<file path="config.mk">
export PLATFORM = ihp-sg13g2
export DESIGN_NAME = vram_arbiter
export DESIGN_NICKNAME = d
export VERILOG_FILES = /design/src/rtl/vram_arbiter.sv
export SDC_FILE = /design/constraint.sdc
export NUM_CORES = 1
export LEC_CHECK = 0
export BUFFER_PORTS_ARGS = -buffer_cell sg13g2_buf_2
export CORE_UTILIZATION = 40
export DETAILED_ROUTE_END_ITERATION = 10
export PLACE_DENSITY = 0.77
export SKIP_LAST_GASP = 1
export SYNTH_ARGS = -nofsm -noshare
export SYNTH_HDL_FRONTEND = slang
export SYNTH_SLANG_ARGS = --single-unit
</file>
<file path="constraint.sdc">
create_clock -name clk -period 4.4 [get_ports clk]
set_clock_uncertainty 0.15 [all_clocks]
set_input_delay 0 -clock clk [delete_from_list [all_inputs] [get_ports clk]]
set_output_delay 0 -clock clk [all_outputs]
set_load 0.02 [all_outputs]
</file>
<file path="src/rtl/vram_arbiter.sv">
// vram_arbiter: shares one single-port synchronous VRAM between the display
// fetch (absolute priority, no handshake) and the CPU bus (req/ack handshake).
// A CPU access takes one grant cycle and then one ACK cycle. The ACK cycle
// blocks a second issue while the requester still sees cpu_ack.
module vram_arbiter #(
  parameter int ADDR_WIDTH   = 12,
  parameter int DATA_WIDTH   = 8,
  parameter int STARVE_LIMIT = 64
) (
  input  logic                  clk,
  input  logic                  rst,
  input  logic                  disp_req,
  input  logic [ADDR_WIDTH-1:0] disp_addr,
  output logic [DATA_WIDTH-1:0] disp_rdata,
  output logic                  disp_valid,
  input  logic                  cpu_req,
  input  logic                  cpu_we,
  input  logic [ADDR_WIDTH-1:0] cpu_addr,
  input  logic [DATA_WIDTH-1:0] cpu_wdata,
  output logic                  cpu_ack,
  output logic [DATA_WIDTH-1:0] cpu_rdata,
  output logic                  cpu_starved,
  output logic                  mem_en,
  output logic                  mem_we,
  output logic [ADDR_WIDTH-1:0] mem_addr,
  output logic [DATA_WIDTH-1:0] mem_wdata,
  input  logic [DATA_WIDTH-1:0] mem_rdata
);

  typedef enum logic [0:0] {
    IDLE = 1'b0,
    ACK  = 1'b1
  } state_t;

  localparam logic [15:0] STARVE_LIM_C = 16'(STARVE_LIMIT);
  localparam logic [15:0] CNT_MAX_C    = 16'hFFFF;

  state_t                  state_r;
  state_t                  state_nxt_s;
  logic                    disp_grant_s;
  logic                    cpu_grant_s;
  logic [15:0]             wait_cnt_r;
  logic [15:0]             wait_cnt_nxt_s;
  logic                    cpu_rd_ack_r;
  logic [DATA_WIDTH-1:0]   cpu_rdata_r;

  // Grant decode: display first, CPU only from IDLE, nothing while in reset
  always_comb begin
    disp_grant_s = 1'b0;
    cpu_grant_s  = 1'b0;
    if (rst) begin
      disp_grant_s = 1'b0;
    end else if (disp_req) begin
      disp_grant_s = 1'b1;
    end else if (cpu_req && (state_r == IDLE)) begin
      cpu_grant_s = 1'b1;
    end else begin
      cpu_grant_s = 1'b0;
    end
  end

  // VRAM port mux driven straight from the grant
  always_comb begin
    mem_en    = 1'b0;
    mem_we    = 1'b0;
    mem_addr  = {ADDR_WIDTH{1'b0}};
    mem_wdata = {DATA_WIDTH{1'b0}};
    if (disp_grant_s) begin
      mem_en   = 1'b1;
      mem_addr = disp_addr;
    end else if (cpu_grant_s) begin
      mem_en    = 1'b1;
      mem_we    = cpu_we;
      mem_addr  = cpu_addr;
      mem_wdata = cpu_wdata;
    end else begin
      mem_en = 1'b0;
    end
  end

  // Next-state logic: one ACK cycle after every CPU grant
  always_comb begin
    state_nxt_s = state_r;
    case (state_r)
      IDLE: begin
        if (cpu_grant_s) begin
          state_nxt_s = ACK;
        end else begin
          state_nxt_s = IDLE;
        end
      end
      ACK:     state_nxt_s = IDLE;
      default: state_nxt_s = IDLE;
    endcase
  end

  // Starvation counter: counts cycles the display blocks a pending CPU request
  always_comb begin
    wait_cnt_nxt_s = wait_cnt_r;
    if (cpu_grant_s || !cpu_req) begin
      wait_cnt_nxt_s = 16'd0;
    end else if ((state_r == IDLE) && disp_req) begin
      if (wait_cnt_r != CNT_MAX_C) begin
        wait_cnt_nxt_s = wait_cnt_r + 16'd1;
      end else begin
        wait_cnt_nxt_s = wait_cnt_r;
      end
    end else begin
      wait_cnt_nxt_s = wait_cnt_r;
    end
  end

  // State register
  always_ff @(posedge clk) begin
    if (rst) begin
      state_r <= IDLE;
    end else begin
      state_r <= state_nxt_s;
    end
  end

  // Registered handshake, valid, starvation flag and CPU read-data hold
  always_ff @(posedge clk) begin
    if (rst) begin
      disp_valid   <= 1'b0;
      cpu_ack      <= 1'b0;
      cpu_rd_ack_r <= 1'b0;
      cpu_rdata_r  <= {DATA_WIDTH{1'b0}};
      cpu_starved  <= 1'b0;
      wait_cnt_r   <= 16'd0;
    end else begin
      disp_valid   <= disp_grant_s;
      cpu_ack      <= cpu_grant_s;
      cpu_rd_ack_r <= cpu_grant_s && !cpu_we;
      wait_cnt_r   <= wait_cnt_nxt_s;
      if (cpu_rd_ack_r) begin
        cpu_rdata_r <= mem_rdata;
      end else begin
        cpu_rdata_r <= cpu_rdata_r;
      end
      if (cpu_grant_s) begin
        cpu_starved <= 1'b0;
      end else if (wait_cnt_nxt_s >= STARVE_LIM_C) begin
        cpu_starved <= 1'b1;
      end else begin
        cpu_starved <= cpu_starved;
      end
    end
  end

  // Read data: RAM output passes through in the valid/ack cycle, CPU copy holds afterwards
  assign disp_rdata = disp_valid ? mem_rdata : {DATA_WIDTH{1'b0}};
  assign cpu_rdata  = cpu_rd_ack_r ? mem_rdata : cpu_rdata_r;

endmodule

</file>
==> flow_results.org, run 1 <==
** Yosys
- Count leader, synth :: sg13g2_dfrbpq_1
- Number of flip-flops and latches in the synthesized netlist :: 29
- Flip-flop cell with the highest count after synthesis :: sg13g2_dfrbpq_1
- Share of Yosys cell area claimed by the top area cell type :: 0.4675
- Average size of a mapped cell :: 15.43 sq um
- Number of standard cells after synthesis :: 197
- Dominant cells by area after synthesis :: sg13g2_dfrbpq_1, sg13g2_mux2_1, sg13g2_and2_1
- Synthesized cell area :: 0.003039 sq mm
- For this run, the number of Yosys warnings is 1.
- The commonest cells after synthesis are sg13g2_dfrbpq_1, sg13g2_and2_1, sg13g2_nor2_1.
- Largest area contributor in the synthesized netlist :: sg13g2_dfrbpq_1
- Count of unique library cells instantiated by Yosys :: 26
- Sequential area share after synthesis :: 0.4675

** Finish
- Area growth from synthesis to layout :: 45.13%
- 0 antenna diodes ended up in the layout.
- Post-layout nets :: 383
- Fraction of layout instances using a drive strength above 1 :: 0.2832

** Min path
- Class of the tightest hold or removal check :: input port to output pin
- Startpoint of the lowest-slack hold path :: cpu_wdata[5]

** Timing
- Pins over their fanout limit :: 0
- RSZ-0062 raised after global routing :: no
- Setup violations remaining at the end of the flow were counted as 0.
- Post-Route Setup TNS :: 0 ns
- In this run the tightest slew margin relative to its limit is 0.8543.
- At the pin with the least slew margin, the transition time is 0.3653 ns.
- The number of pins with negative max-slew slack in the final report is 0.
- Final critical-path required period :: 1.730 ns
- The number of hold-slack violations in the final timing report was 0.
- Derived from the worst setup path, the maximum achievable clock frequency is 578.0 MHz.
- Period utilization :: 0.3932

** Outcome
- The run finished with clean final reports.

** Power and ir drop
- Power per standard cell area :: 128.3 mW/mm^2
- The design draws 565.9 uW.
- The internal power of the cells totals 468.5 uW.
- Part of the total power dissipated in sequential elements :: 0.638
- Leakage power figure :: 0.1950 uW
- Of the total power, the share spent switching nets is 0.1718.
- Sw power :: 97.23 uW
- The share of total power dissipated in the clock network is 0.251.
- Worst vdd ir :: 0.001091 V
- Of the total power, combinational logic draws 0.111.

** Worst setup path
- Worst path required time :: 4.35 ns
- Worst R2R Start :: wait_cnt_r[3]
- Kind of critical path :: flop to flop
- The worst setup path is captured at a flop.
- STA puts the critical path data arrival time at 1.68 ns.
- Worst-path fanout max :: 8
- Launching element type of the critical path :: flop
- Worst setup path startpoint :: wait_cnt_r[3]

** Routing
- Detail Route Metal3 WL :: 3.134 mm
- Via count normalized by instance count :: 5.224
- Residual DRC :: 0
- After detailed routing, the average wire length per cell comes to 22.39 um.
- The count of nets left with antenna violations once routing finished came out at 0.
- Vias :: 1771
- Signal routing reaches up to Metal4.
- The detailed router put a total of 4.129 mm of wire on Metal2.
- The pre-antenna-repair detailed-routing pass consisted of 4 iterations.
- The first routing iteration left 113 violations.
- The routed design has 7.589 mm of wire.
- Detail Route Metal4 WL :: 326 um

** Global routing
- The number of antenna violations at the first check in global routing is 0.
- Summed over all layers, the global routing overflow is 0.
- Via count of the first global-routing pass :: 1811
- First-pass GRT wire length :: 11.73 mm
- In the global route stage, overall resource usage came out at 0.07357.
- Pin count of the biggest net entering global routing :: 9

** CTS
- Clock latency on the worst-skew pair, taken at its later pin, is 0.22 ns.
- Clock sinks :: 29
- The H-tree was split into 3 levels.
- TritonCTS built the clock tree.
- Clock transition at the registers of the reported paths :: 0.04 ns
- CTS placed an instance of sg13g2_buf_4 at the clock tree root.
- Maximum buffer depth of the clock tree :: 2
- In this run, post-CTS repair resized a total of 0 instances.
- CTS Buf Count :: 9

** Placed design
- HPWL after detailed placement :: 5.996 mm
- IO buf count :: 85
- The congestion estimate from routability-driven global placement came to 0.5951.

** Floorplanning
- Well tap count :: 0
- During I/O placement, the number of pins put on the boundary was 86.
- From left edge to right edge, the die measures 122.2 um.
- The die covers 0.01492 sq mm.
- Core area :: 0.007225 sq mm
- # rows :: 22
- The initial utilization of the core area, before any placement, comes to 0.4206.
- Measured along the y axis, the die boundary spans 122.2 um.

** Flow run
- Max-cap violations :: 0
## metrics by stage
step,utilization,instance area (sq um),worst slack [ns],std cells,hold WS [ns]
2_1_floorplan,-,3242,2.951,225,-0.09722
3_3_place_gp,0.5585,4035,2.819,313,-0.03177
3_5_place_dp,0.5585,4035,2.721,313,-0.02933
4_1_cts,0.6105,4411,2.698,339,0.05946
5_1_grt,0.6105,4411,2.492,339,0.06607
6_report,0.6105,4411,2.670,339,0.05895
## worst max-delay path, cell delays in order, from the launching register on
cell	delay, ns
sg13g2_dfrbpq_1	0.21
sg13g2_nand3_1	0.23
sg13g2_nor4_2	0.38
sg13g2_nand4_1	0.27
sg13g2_o21ai_1	0.14
sg13g2_nand3_1	0.11
sg13g2_a21o_1	0.13
## logic make-up after synthesis
kind of cell,share of synthesized area
buf+inv,0.04299
other cells,0.002388
compound gates,0.1205
mux,0.05971
xor+xnor,0.01911
simple gates,0.2878
flops,0.4675
## power by group through the flow
stage	logic [uW]	registers (uW)	clock network (uW)
3_5_place_dp	55.1	365	0
5_1_grt	68.6	361	160
4_1_cts	62.6	361	147
3_3_place_gp	54.3	365	0
2_1_floorplan	26.0	365	0
6_report	62.9	361	142
## cell type report
type,count,area (sq um)
clock inverters,3,16.33
inverters,16,87.09
fillers,412,2814
clock buffers,9,130.6
multi-input cells,145,1481
repair buffers,108,1065
tie cells,29,210.5
flip-flops and latches,29,1421
## flip-flops by register name (all words and copies together) (netlist names)
name          cells
disp_valid        1
cpu_starved       1
wait_cnt_r       16
cpu_rdata_r       8
cpu_rd_ack_r      1
state_r           1
cpu_ack           1
## layer usage
metal   vias to the layer above  global-route usage
Metal3                       55              0.1087
Metal2                      754              0.1958
Metal1                      962                   -
Metal4                        0                   0
Metal5                        -                   0
## cells in the final DEF (no fill, tap or decap), drive strengths merged, types with 10 or more instances in the layout
cell and count:
a22oi 13, buf 103, nand3 10, dfrbpq 29, inv 19, mux2 10, nor2b 12, dlygate4sd3 14
nor2 17, tiehi 29, and2 18, a21oi 10
## final timing paths
kind                                        to  slack (ns)  depth (start not counted)
worst max-delay path               cpu_starved        2.67                          6
worst min-delay path              mem_wdata[5]        0.06                          3
worst max register to register     cpu_starved        2.67                          6
worst min register to register  wait_cnt_r[15]        0.18                          2
## what timing repair did
item,CTS,global route
hold buffers,14,0
setup buffers,0,0
hold endpoints to repair,15,0
Power figures use the tool's default switching activity.
==> run 2, diff against run 1 <==
PLACE_DENSITY = 0.8   (was 0.77)
clock period = 1.52 ns   (was 4.4 ns; I/O delays follow)
==> flow_results.org, run 2 (synthesis gave the netlist of run 1 again) <==
** Global routing
- Initial antenna violation count :: 0 (unchanged)
- The number of global-route vias before repair is 1843 (+1.8%).
- The remaining global-route overflow was 0 (unchanged).
- Global Route Usage Sum :: 0.07378 (+0.0002098)
- The pin count of the biggest net entering global routing is 9 (unchanged).
- The global-route wire length before repair came to 11.68 mm (-0.43%).

** Routing
- First DRT Iteration DRCs :: 164 (+45%)
- DRT antenna net count :: 0 (unchanged)
- Final wirelength :: 7.989 mm (+5.3%)
- TritonRoute pass-1 iters :: 4 (unchanged)
- Residual DRC :: 0 (unchanged)
- The via count is 1858 (+4.9%).
- Routed length per placed instance :: 23.02 um (+2.8%)
- Via count normalized by instance count :: 5.354 (+2.5%)

** Floorplanning
- Core area :: 0.007225 sq mm (unchanged)
- The height of the die came to 122.2 um (unchanged).
- The cell row count came to 22 (unchanged).
- The tap cell instance count is 0 (unchanged).
- The die outline area is 0.01492 sq mm (unchanged).
- The initial core utilization is 0.4206 (unchanged).
- Die X-Extent :: 122.2 um (unchanged)
- The number of ports placed on the die boundary was 86 (unchanged).

** Worst setup path
- The most critical setup path has its endpoint at cpu_starved.
- Launching element type of the critical path :: flop
- The arrival time at the worst endpoint was 1.42 ns (-0.26 ns).
- The number of buffers and inverters on the critical path is 1 (+1).
- Cells traversed along the worst timing path :: nand3_1 > buf_1 > nor4_2 > a22oi_1 > nor4_2 > a221oi_1 > a21o_1
- The critical path in this run is classified as flop to flop.
- Stages on the worst setup path :: 7 (+1)
- Most repeated library cell on the critical path :: sg13g2_nor4_2
- The setup slack on the worst flop-to-flop path was 0.06 ns (-2.61 ns).
- Worst path max stage delay :: 0.21 ns (-0.17 ns)
- Worst setup path startpoint :: wait_cnt_r[0]
- Worst R2R Start :: wait_cnt_r[0]
- The worst setup path is captured at a flop.
- The largest driver fanout on the critical path is 4 (-4).
- The worst-case reg-to-reg path depth came to 7 (+1).
- Crit path max-delay family :: simple AND/OR/NAND/NOR gates
- For this design, the slowest cell found on the critical path is sg13g2_dfrbpq_1.
- The data required time at the worst endpoint came to 1.48 ns (-2.87 ns).
- Worst R2R End :: cpu_starved

** Power and ir drop
- Worst vdd ir :: 0.004421 V (+310%)
- Part of the total power dissipated in sequential elements :: 0.637 (about the same)
- Sw power :: 286.1 uW (+190%)
- Total power :: 1642 uW (+190%)
- Power per standard cell area :: 363.6 mW/mm^2 (+180%)
- Clock share of power :: 0.251 (about the same)
- The static leakage was 0.1923 uW (-1.4%).
- The combinational share of power came to 0.112 (about the same).
- Net switching fraction of the power :: 0.1743 (+0.002470)
- The internal power is 1356 uW (+190%).

** Timing
- The peak clock frequency supported by timing came to 685.5 MHz (+19%).
- Worst slew slack as a fraction of its limit :: 0.9042 (+0.04985)
- Final Hold Vio Count :: 0 (unchanged)
- The worst hold-check slack is 0.05977 ns (+0.0008181 ns).
- The number of setup violations in the final report was 0 (unchanged).
- Period utilization :: 0.9597 (+0.5665)
- Post-Route Setup TNS :: 0 ns (unchanged)
- Final critical-path required period :: 1.459 ns (-0.2715 ns)
- The measured slew at the worst slew-check pin is 0.2403 ns (-0.1250 ns).
- Final critical-path setup slack :: 0.06129 ns (-2.609 ns)
- The number of pins with negative max-slew slack in the final report was 0 (unchanged).
- Pins over their fanout limit :: 0 (unchanged)

** Finish
- The count of inserted antenna diode cells came to 0 (unchanged).
- Area growth from synthesis to layout :: 48.60%
- Post-layout nets :: 391 (+2.1%)
- The largest registers in the layout are wait_cnt_r: 16 flops, cpu_rdata_r: 8 flops.
- Ranked by flip-flop count, first place goes to wait_cnt_r.
- Leaving out fill and tap cells, the most frequent cell in the layout is sg13g2_buf_2.
- Most frequent cells in the layout :: sg13g2_buf_2, sg13g2_dfrbpq_1, sg13g2_tiehi
- The flip-flop count of the largest register after layout is 16 (unchanged).
- Fraction of layout instances using a drive strength above 1 :: 0.2997 (+0.01653)
- Final non-filler cell total :: 347 (+2.4%)

** Outcome
- Result of the run :: complete, no violations

** Placed design
- The worst setup slack after placement came to 0.08254 ns (-2.639 ns).
- The count of buffers from port buffering came to 85 (unchanged).
- The final HPWL from detailed placement was 5.933 mm (-1.0%).
- The global placer's final weighted congestion was 0.6000 (+0.82%).
- The number of cells in the design after placement was 319 (+1.9%).

** Min path
- Number of cells on the worst hold path :: 3 (unchanged)
- In this run the worst hold path is classified as input port to output pin.

** CTS
- CTS H-tree depth :: 3 (unchanged)
- Clock latency at the later pin of the worst-skew pair :: 0.23 ns (about the same)
- The clock input transition at the sequential cells of the worst setup and hold paths is 0.04 ns (about the same).
- Maximum buffer depth of the clock tree :: 2 (unchanged)
- TritonCTS built the clock tree.
- The root buffer cell chosen for the clock tree is sg13g2_buf_4.
- The number of clock sinks was 29 (unchanged).
- The number of buffers added by the clock tree synthesis step was 9 (unchanged).

** Flow run
- Max-cap violations :: 0 (unchanged)
-- run 2: changes by cell type in the layout (fill, tap and decap cells not counted) --
cell and change:
sg13g2_nand2_1 -3, sg13g2_nand2b_1 -1, sg13g2_nand2b_2 +1, sg13g2_nor3_1 -1, sg13g2_nor3_2 +1, sg13g2_nand2_2 +3
sg13g2_buf_2 +1, sg13g2_nor4_1 -2, sg13g2_nor4_2 +2, sg13g2_buf_1 +7
-- run 2: through the flow --
stage	area [sq um]	utilization
2_1_floorplan	3242	-
3_3_place_gp	4081	0.5648
3_5_place_dp	4081	0.5648
4_1_cts	4456	0.6168
5_1_grt	4516	0.6251
6_report	4516	0.6251
-- run 2: what timing repair did --
action	4_1_cts	5_1_grt
setup buffers	0	2
gates resized for setup	0	7
endpoints found under the setup margin	0	21
hold buffers	14	0
endpoints found under the hold margin	16	0
-- run 2: worst min-delay path by stage --
| stage | to | startpoint | slack [ns] |
|---|---|---|---|
| after floorplan | cpu_rd_ack_r | cpu_we | -0.1 |
| after global placement | cpu_rd_ack_r | cpu_we | -0.03 |
| after detailed placement | cpu_rd_ack_r | cpu_we | -0.03 |
| after CTS | mem_wdata[6] | cpu_wdata[6] | 0.06 |
| after global routing | mem_wdata[6] | cpu_wdata[6] | 0.07 |
| final | mem_wdata[1] | cpu_wdata[1] | 0.06 |
-- run 2: layout make-up --
class / count / area [sq um]
fill: 393 / 2709
multi-input combinational: 145 / 1526
timing repair buffer: 116 / 1125
clock inverter: 3 / 16.33
tie: 29 / 210.5
clock buffer: 9 / 130.6
sequential: 29 / 1421
inverter: 16 / 87.09
-- run 2: power by group through the flow --
stage	Sequential [uW]	Combinational, uW	Clock [uW]
2_1_floorplan	1060	75.3	0
3_3_place_gp	1060	157	0
3_5_place_dp	1060	159	0
4_1_cts	1050	179	423
5_1_grt	1050	198	458
6_report	1050	183	413
-- run 2: routing by layer --
layer	wire [um]	global-route usage	vias up
Metal5	0	0	-
Metal4	228	0.001600	0
Metal3	3300	0.1087	54
Metal2	4460	0.1952	825
Metal1	-	-	979
-- run 2: worst reg2reg max path, stage by stage, from the launching register on --
cell	delay, ns
sg13g2_dfrbpq_1	0.21
sg13g2_nand3_1	0.15
sg13g2_buf_1	0.12
sg13g2_nor4_2	0.19
sg13g2_a22oi_1	0.12
sg13g2_nor4_2	0.17
sg13g2_a221oi_1	0.11
sg13g2_a21o_1	0.12
==> run 3, diff against run 2 <==
CORE_UTILIZATION = 44   (was 40)
GPL_TIMING_DRIVEN = 1   (was unset)
PLACE_DENSITY = 0.86   (was 0.8)
REMOVE_ABC_BUFFERS = 1   (was unset)
==> flow_results.org, run 3 (synthesis gave the netlist of run 1 again) <==
** Floorplanning
- Die Y-Extent :: 118.1 um (-3.3%)
- The number of ports placed on the die boundary came to 86 (unchanged).
- Well tap count :: 0 (unchanged)
- The die outline area is 0.01395 sq mm (-6.5%).
- The core region area came to 0.006554 sq mm (-9.3%).
- Initial standard-cell utilization of the core :: 0.4637 (+0.04309)
- Die X-Extent :: 118.1 um (-3.3%)
- The cell row count was 21 (-4.5%).

** Worst setup path
- Worst-path fanout max :: 7 (+3)
- STA classifies the critical path startpoint as an input port.
- The setup slack on the worst flop-to-flop path came to 0.09 ns (+0.03 ns).
- The worst setup path is captured at a flop.
- The data required time at the worst endpoint is 1.47 ns (about the same).
- The startpoint identified for the worst register-to-register timing path is wait_cnt_r[7].
- Arr. time, crit path :: 1.40 ns (-0.02 ns)
- Kind of critical path :: input port to flop
- In this run the critical register-to-register path is captured at cpu_starved.
- Number of cells traversed by the worst register-to-register path :: 6 (-1)

** Finish
- The final net count is 388 (-0.77%).
- Area growth from synthesis to layout :: 46.81%
- Commonest non-fill, non-tap cell in the layout :: sg13g2_buf_2
- Flip-flop count of the largest register after layout :: 16 (unchanged)
- Core Util, Final :: 0.6808 (+0.05572)
- Largest reg by FF count :: wait_cnt_r
- Fraction of layout instances using a drive strength above 1 :: 0.2936 (-0.006107)
- Total inserted antenna cells :: 0 (unchanged)
- Registers with the highest flip-flop counts :: wait_cnt_r: 16 flops, cpu_rdata_r: 8 flops
- In the layout the commonest cells are sg13g2_buf_2, sg13g2_dfrbpq_1, sg13g2_tiehi.

** Min path
- In this run the most critical hold path is launched from cpu_wdata[4].
- Number of cells on the worst hold path :: 3 (unchanged)
- For hold timing, the worst endpoint is mem_wdata[4].
- Class of the tightest hold or removal check :: input port to output pin

** Placed design
- The final HPWL from detailed placement was 6.126 mm (+3.2%).
- GPL Wtd Cong :: 0.6046 (+0.77%)
- The count of buffers from port buffering is 85 (unchanged).

** Flow run
- The count of max-cap constraint violations is 0 (unchanged).

** CTS
- The H-tree depth came to 3 (unchanged).
- CTS Root Buffer Type :: sg13g2_buf_4
- Clock tree from TritonCTS :: done
- The number of clock sinks came to 29 (unchanged).
- The maximum buffer depth of the clock tree is 2 (unchanged).
- CTS Buf Count :: 9 (unchanged)
- The clock input transition at the sequential cells of the worst setup and hold paths is 0.04 ns (about the same).
- The clock latency of the later-clocked register in the worst-skew pair was 0.22 ns (about the same).

** Global routing
- Initial antenna violation count :: 0 (unchanged)
- First-pass GRT wire length :: 12.37 mm (+5.9%)
- The pin count of the biggest net entering global routing was 9 (unchanged).
- Global Route Usage Sum :: 0.08251 (+0.008734)
- Via count of the first global-routing pass :: 1890 (+2.6%)
- Grt ovf :: 0 (unchanged)

** Routing
- The Metal2 routed wirelength after detailed routing is 4.175 mm (-6.4%).
- The routed wire length per instance was 23.05 um (+0.13%).
- Detail Route Metal3 WL :: 3.471 mm (+5.2%)
- The count of routing violations after the opening detailed-route iteration is 126 (-23%).
- Final wirelength :: 7.930 mm (-0.74%)
- The number of nets still failing antenna checks after routing is 0 (unchanged).
- The total length of routed Metal4 wires was 269 um (+18%).
- Via count normalized by instance count :: 5.340 (-0.27%)
- The via count came to 1837 (-1.1%).
- The number of search-and-repair iterations in the first detailed-routing pass came to 4 (unchanged).
- Residual DRC :: 0 (unchanged)

** Outcome
- The flow ran to the end, and the final reports show no timing, DRC or antenna violations.

** Power and ir drop
- Total power :: 1629 uW (-0.80%)
- Leakage power figure :: 0.1581 uW (-18%)
- Power per standard cell area :: 365.1 mW/mm^2 (+0.41%)
- Worst vdd ir :: 0.001956 V (-56%)

** Timing
- The measured slew at the worst slew-check pin was 0.3478 ns (+0.1075 ns).
- Period utilization :: 0.9488 (-0.01089)
- Final Hold Vio Count :: 0 (unchanged)
- Setup repair after global routing could not meet its margin everywhere.
- The time the worst path needs with I/O delays and setup was 1.442 ns (-0.01655 ns).
- Worst slew slack as a fraction of its limit :: 0.8613 (-0.04289)
- Pins over their fanout limit :: 0 (unchanged)
- The number of setup violations in the final report was 0 (unchanged).
- The peak clock frequency supported by timing was 693.4 MHz (+1.1%).
- Number of max-slew violations in the final report :: 0 (unchanged)
-- run 3: changes by cell type in the layout (fill, tap and decap cells not counted), sizes merged --
cell	change
buf	-2
dlygate4sd3	-1
-- run 3: critical path, stage by stage --
cell,delay (ns)
sg13g2_dlygate4sd3_1,0.36
sg13g2_buf_2,0.12
sg13g2_nand2b_1,0.16
sg13g2_nor4_1,0.23
sg13g2_a22oi_1,0.11
sg13g2_nor4_1,0.18
sg13g2_a221oi_1,0.12
sg13g2_a21o_1,0.12
-- run 3: how the worst max path moves through the flow --
stage                        from     endpoint  slack, ns
finish                   disp_req  cpu_starved       0.08
global route        wait_cnt_r[0]  cpu_starved      -0.02
CTS                 wait_cnt_r[3]  cpu_starved       0.06
detailed placement  wait_cnt_r[3]  cpu_starved       0.07
global placement    wait_cnt_r[3]  cpu_starved       0.16
floorplan           wait_cnt_r[3]  cpu_starved       0.07
-- run 3: through the flow --
stage | setup TNS [ns] | hold WS [ns] | cells | setup slack (ns) | cell area [sq um]
after floorplan | 0 | -0.09722 | 219 | 0.07100 | 3199
after global placement | 0 | -0.03164 | 318 | 0.1644 | 4073
after detailed placement | 0 | -0.03062 | 318 | 0.07265 | 4073
after CTS | 0 | 0.05957 | 343 | 0.06394 | 4433
after global routing | -0.01910 | 0.06605 | 344 | -0.01910 | 4462
final | 0 | 0.05732 | 344 | 0.07784 | 4462
-- run 3: layout make-up --
class	count	area, sq um
fill	321	2092
inverter	16	87.09
clock buffer	9	130.6
timing repair buffer	113	1101
sequential	29	1421
multi-input combinational	145	1495
tie	29	210.5
clock inverter	3	16.33
-- run 3: layer usage --
metal	GRT usage	share of wire	vias to the layer above
Metal4	0	0.034	2
Metal3	0.1193	0.44	54
Metal2	0.2242	0.53	811
Metal1	-	-	970
Metal5	0	0.0016	-
-- run 3: repair_timing --
action / CTS / global route
hold buffers: 13 / 0
setup endpoints to repair: 0 / 17
setup buffers: 0 / 1
endpoints found under the hold margin: 15 / 0
gates resized for setup: 0 / 3
-- run 3: power breakdown --
part           internal, uW  switching, uW
Clock                   222            177
Combinational          91.8           91.8
Sequential             1040           3.92
Total                  1360            273
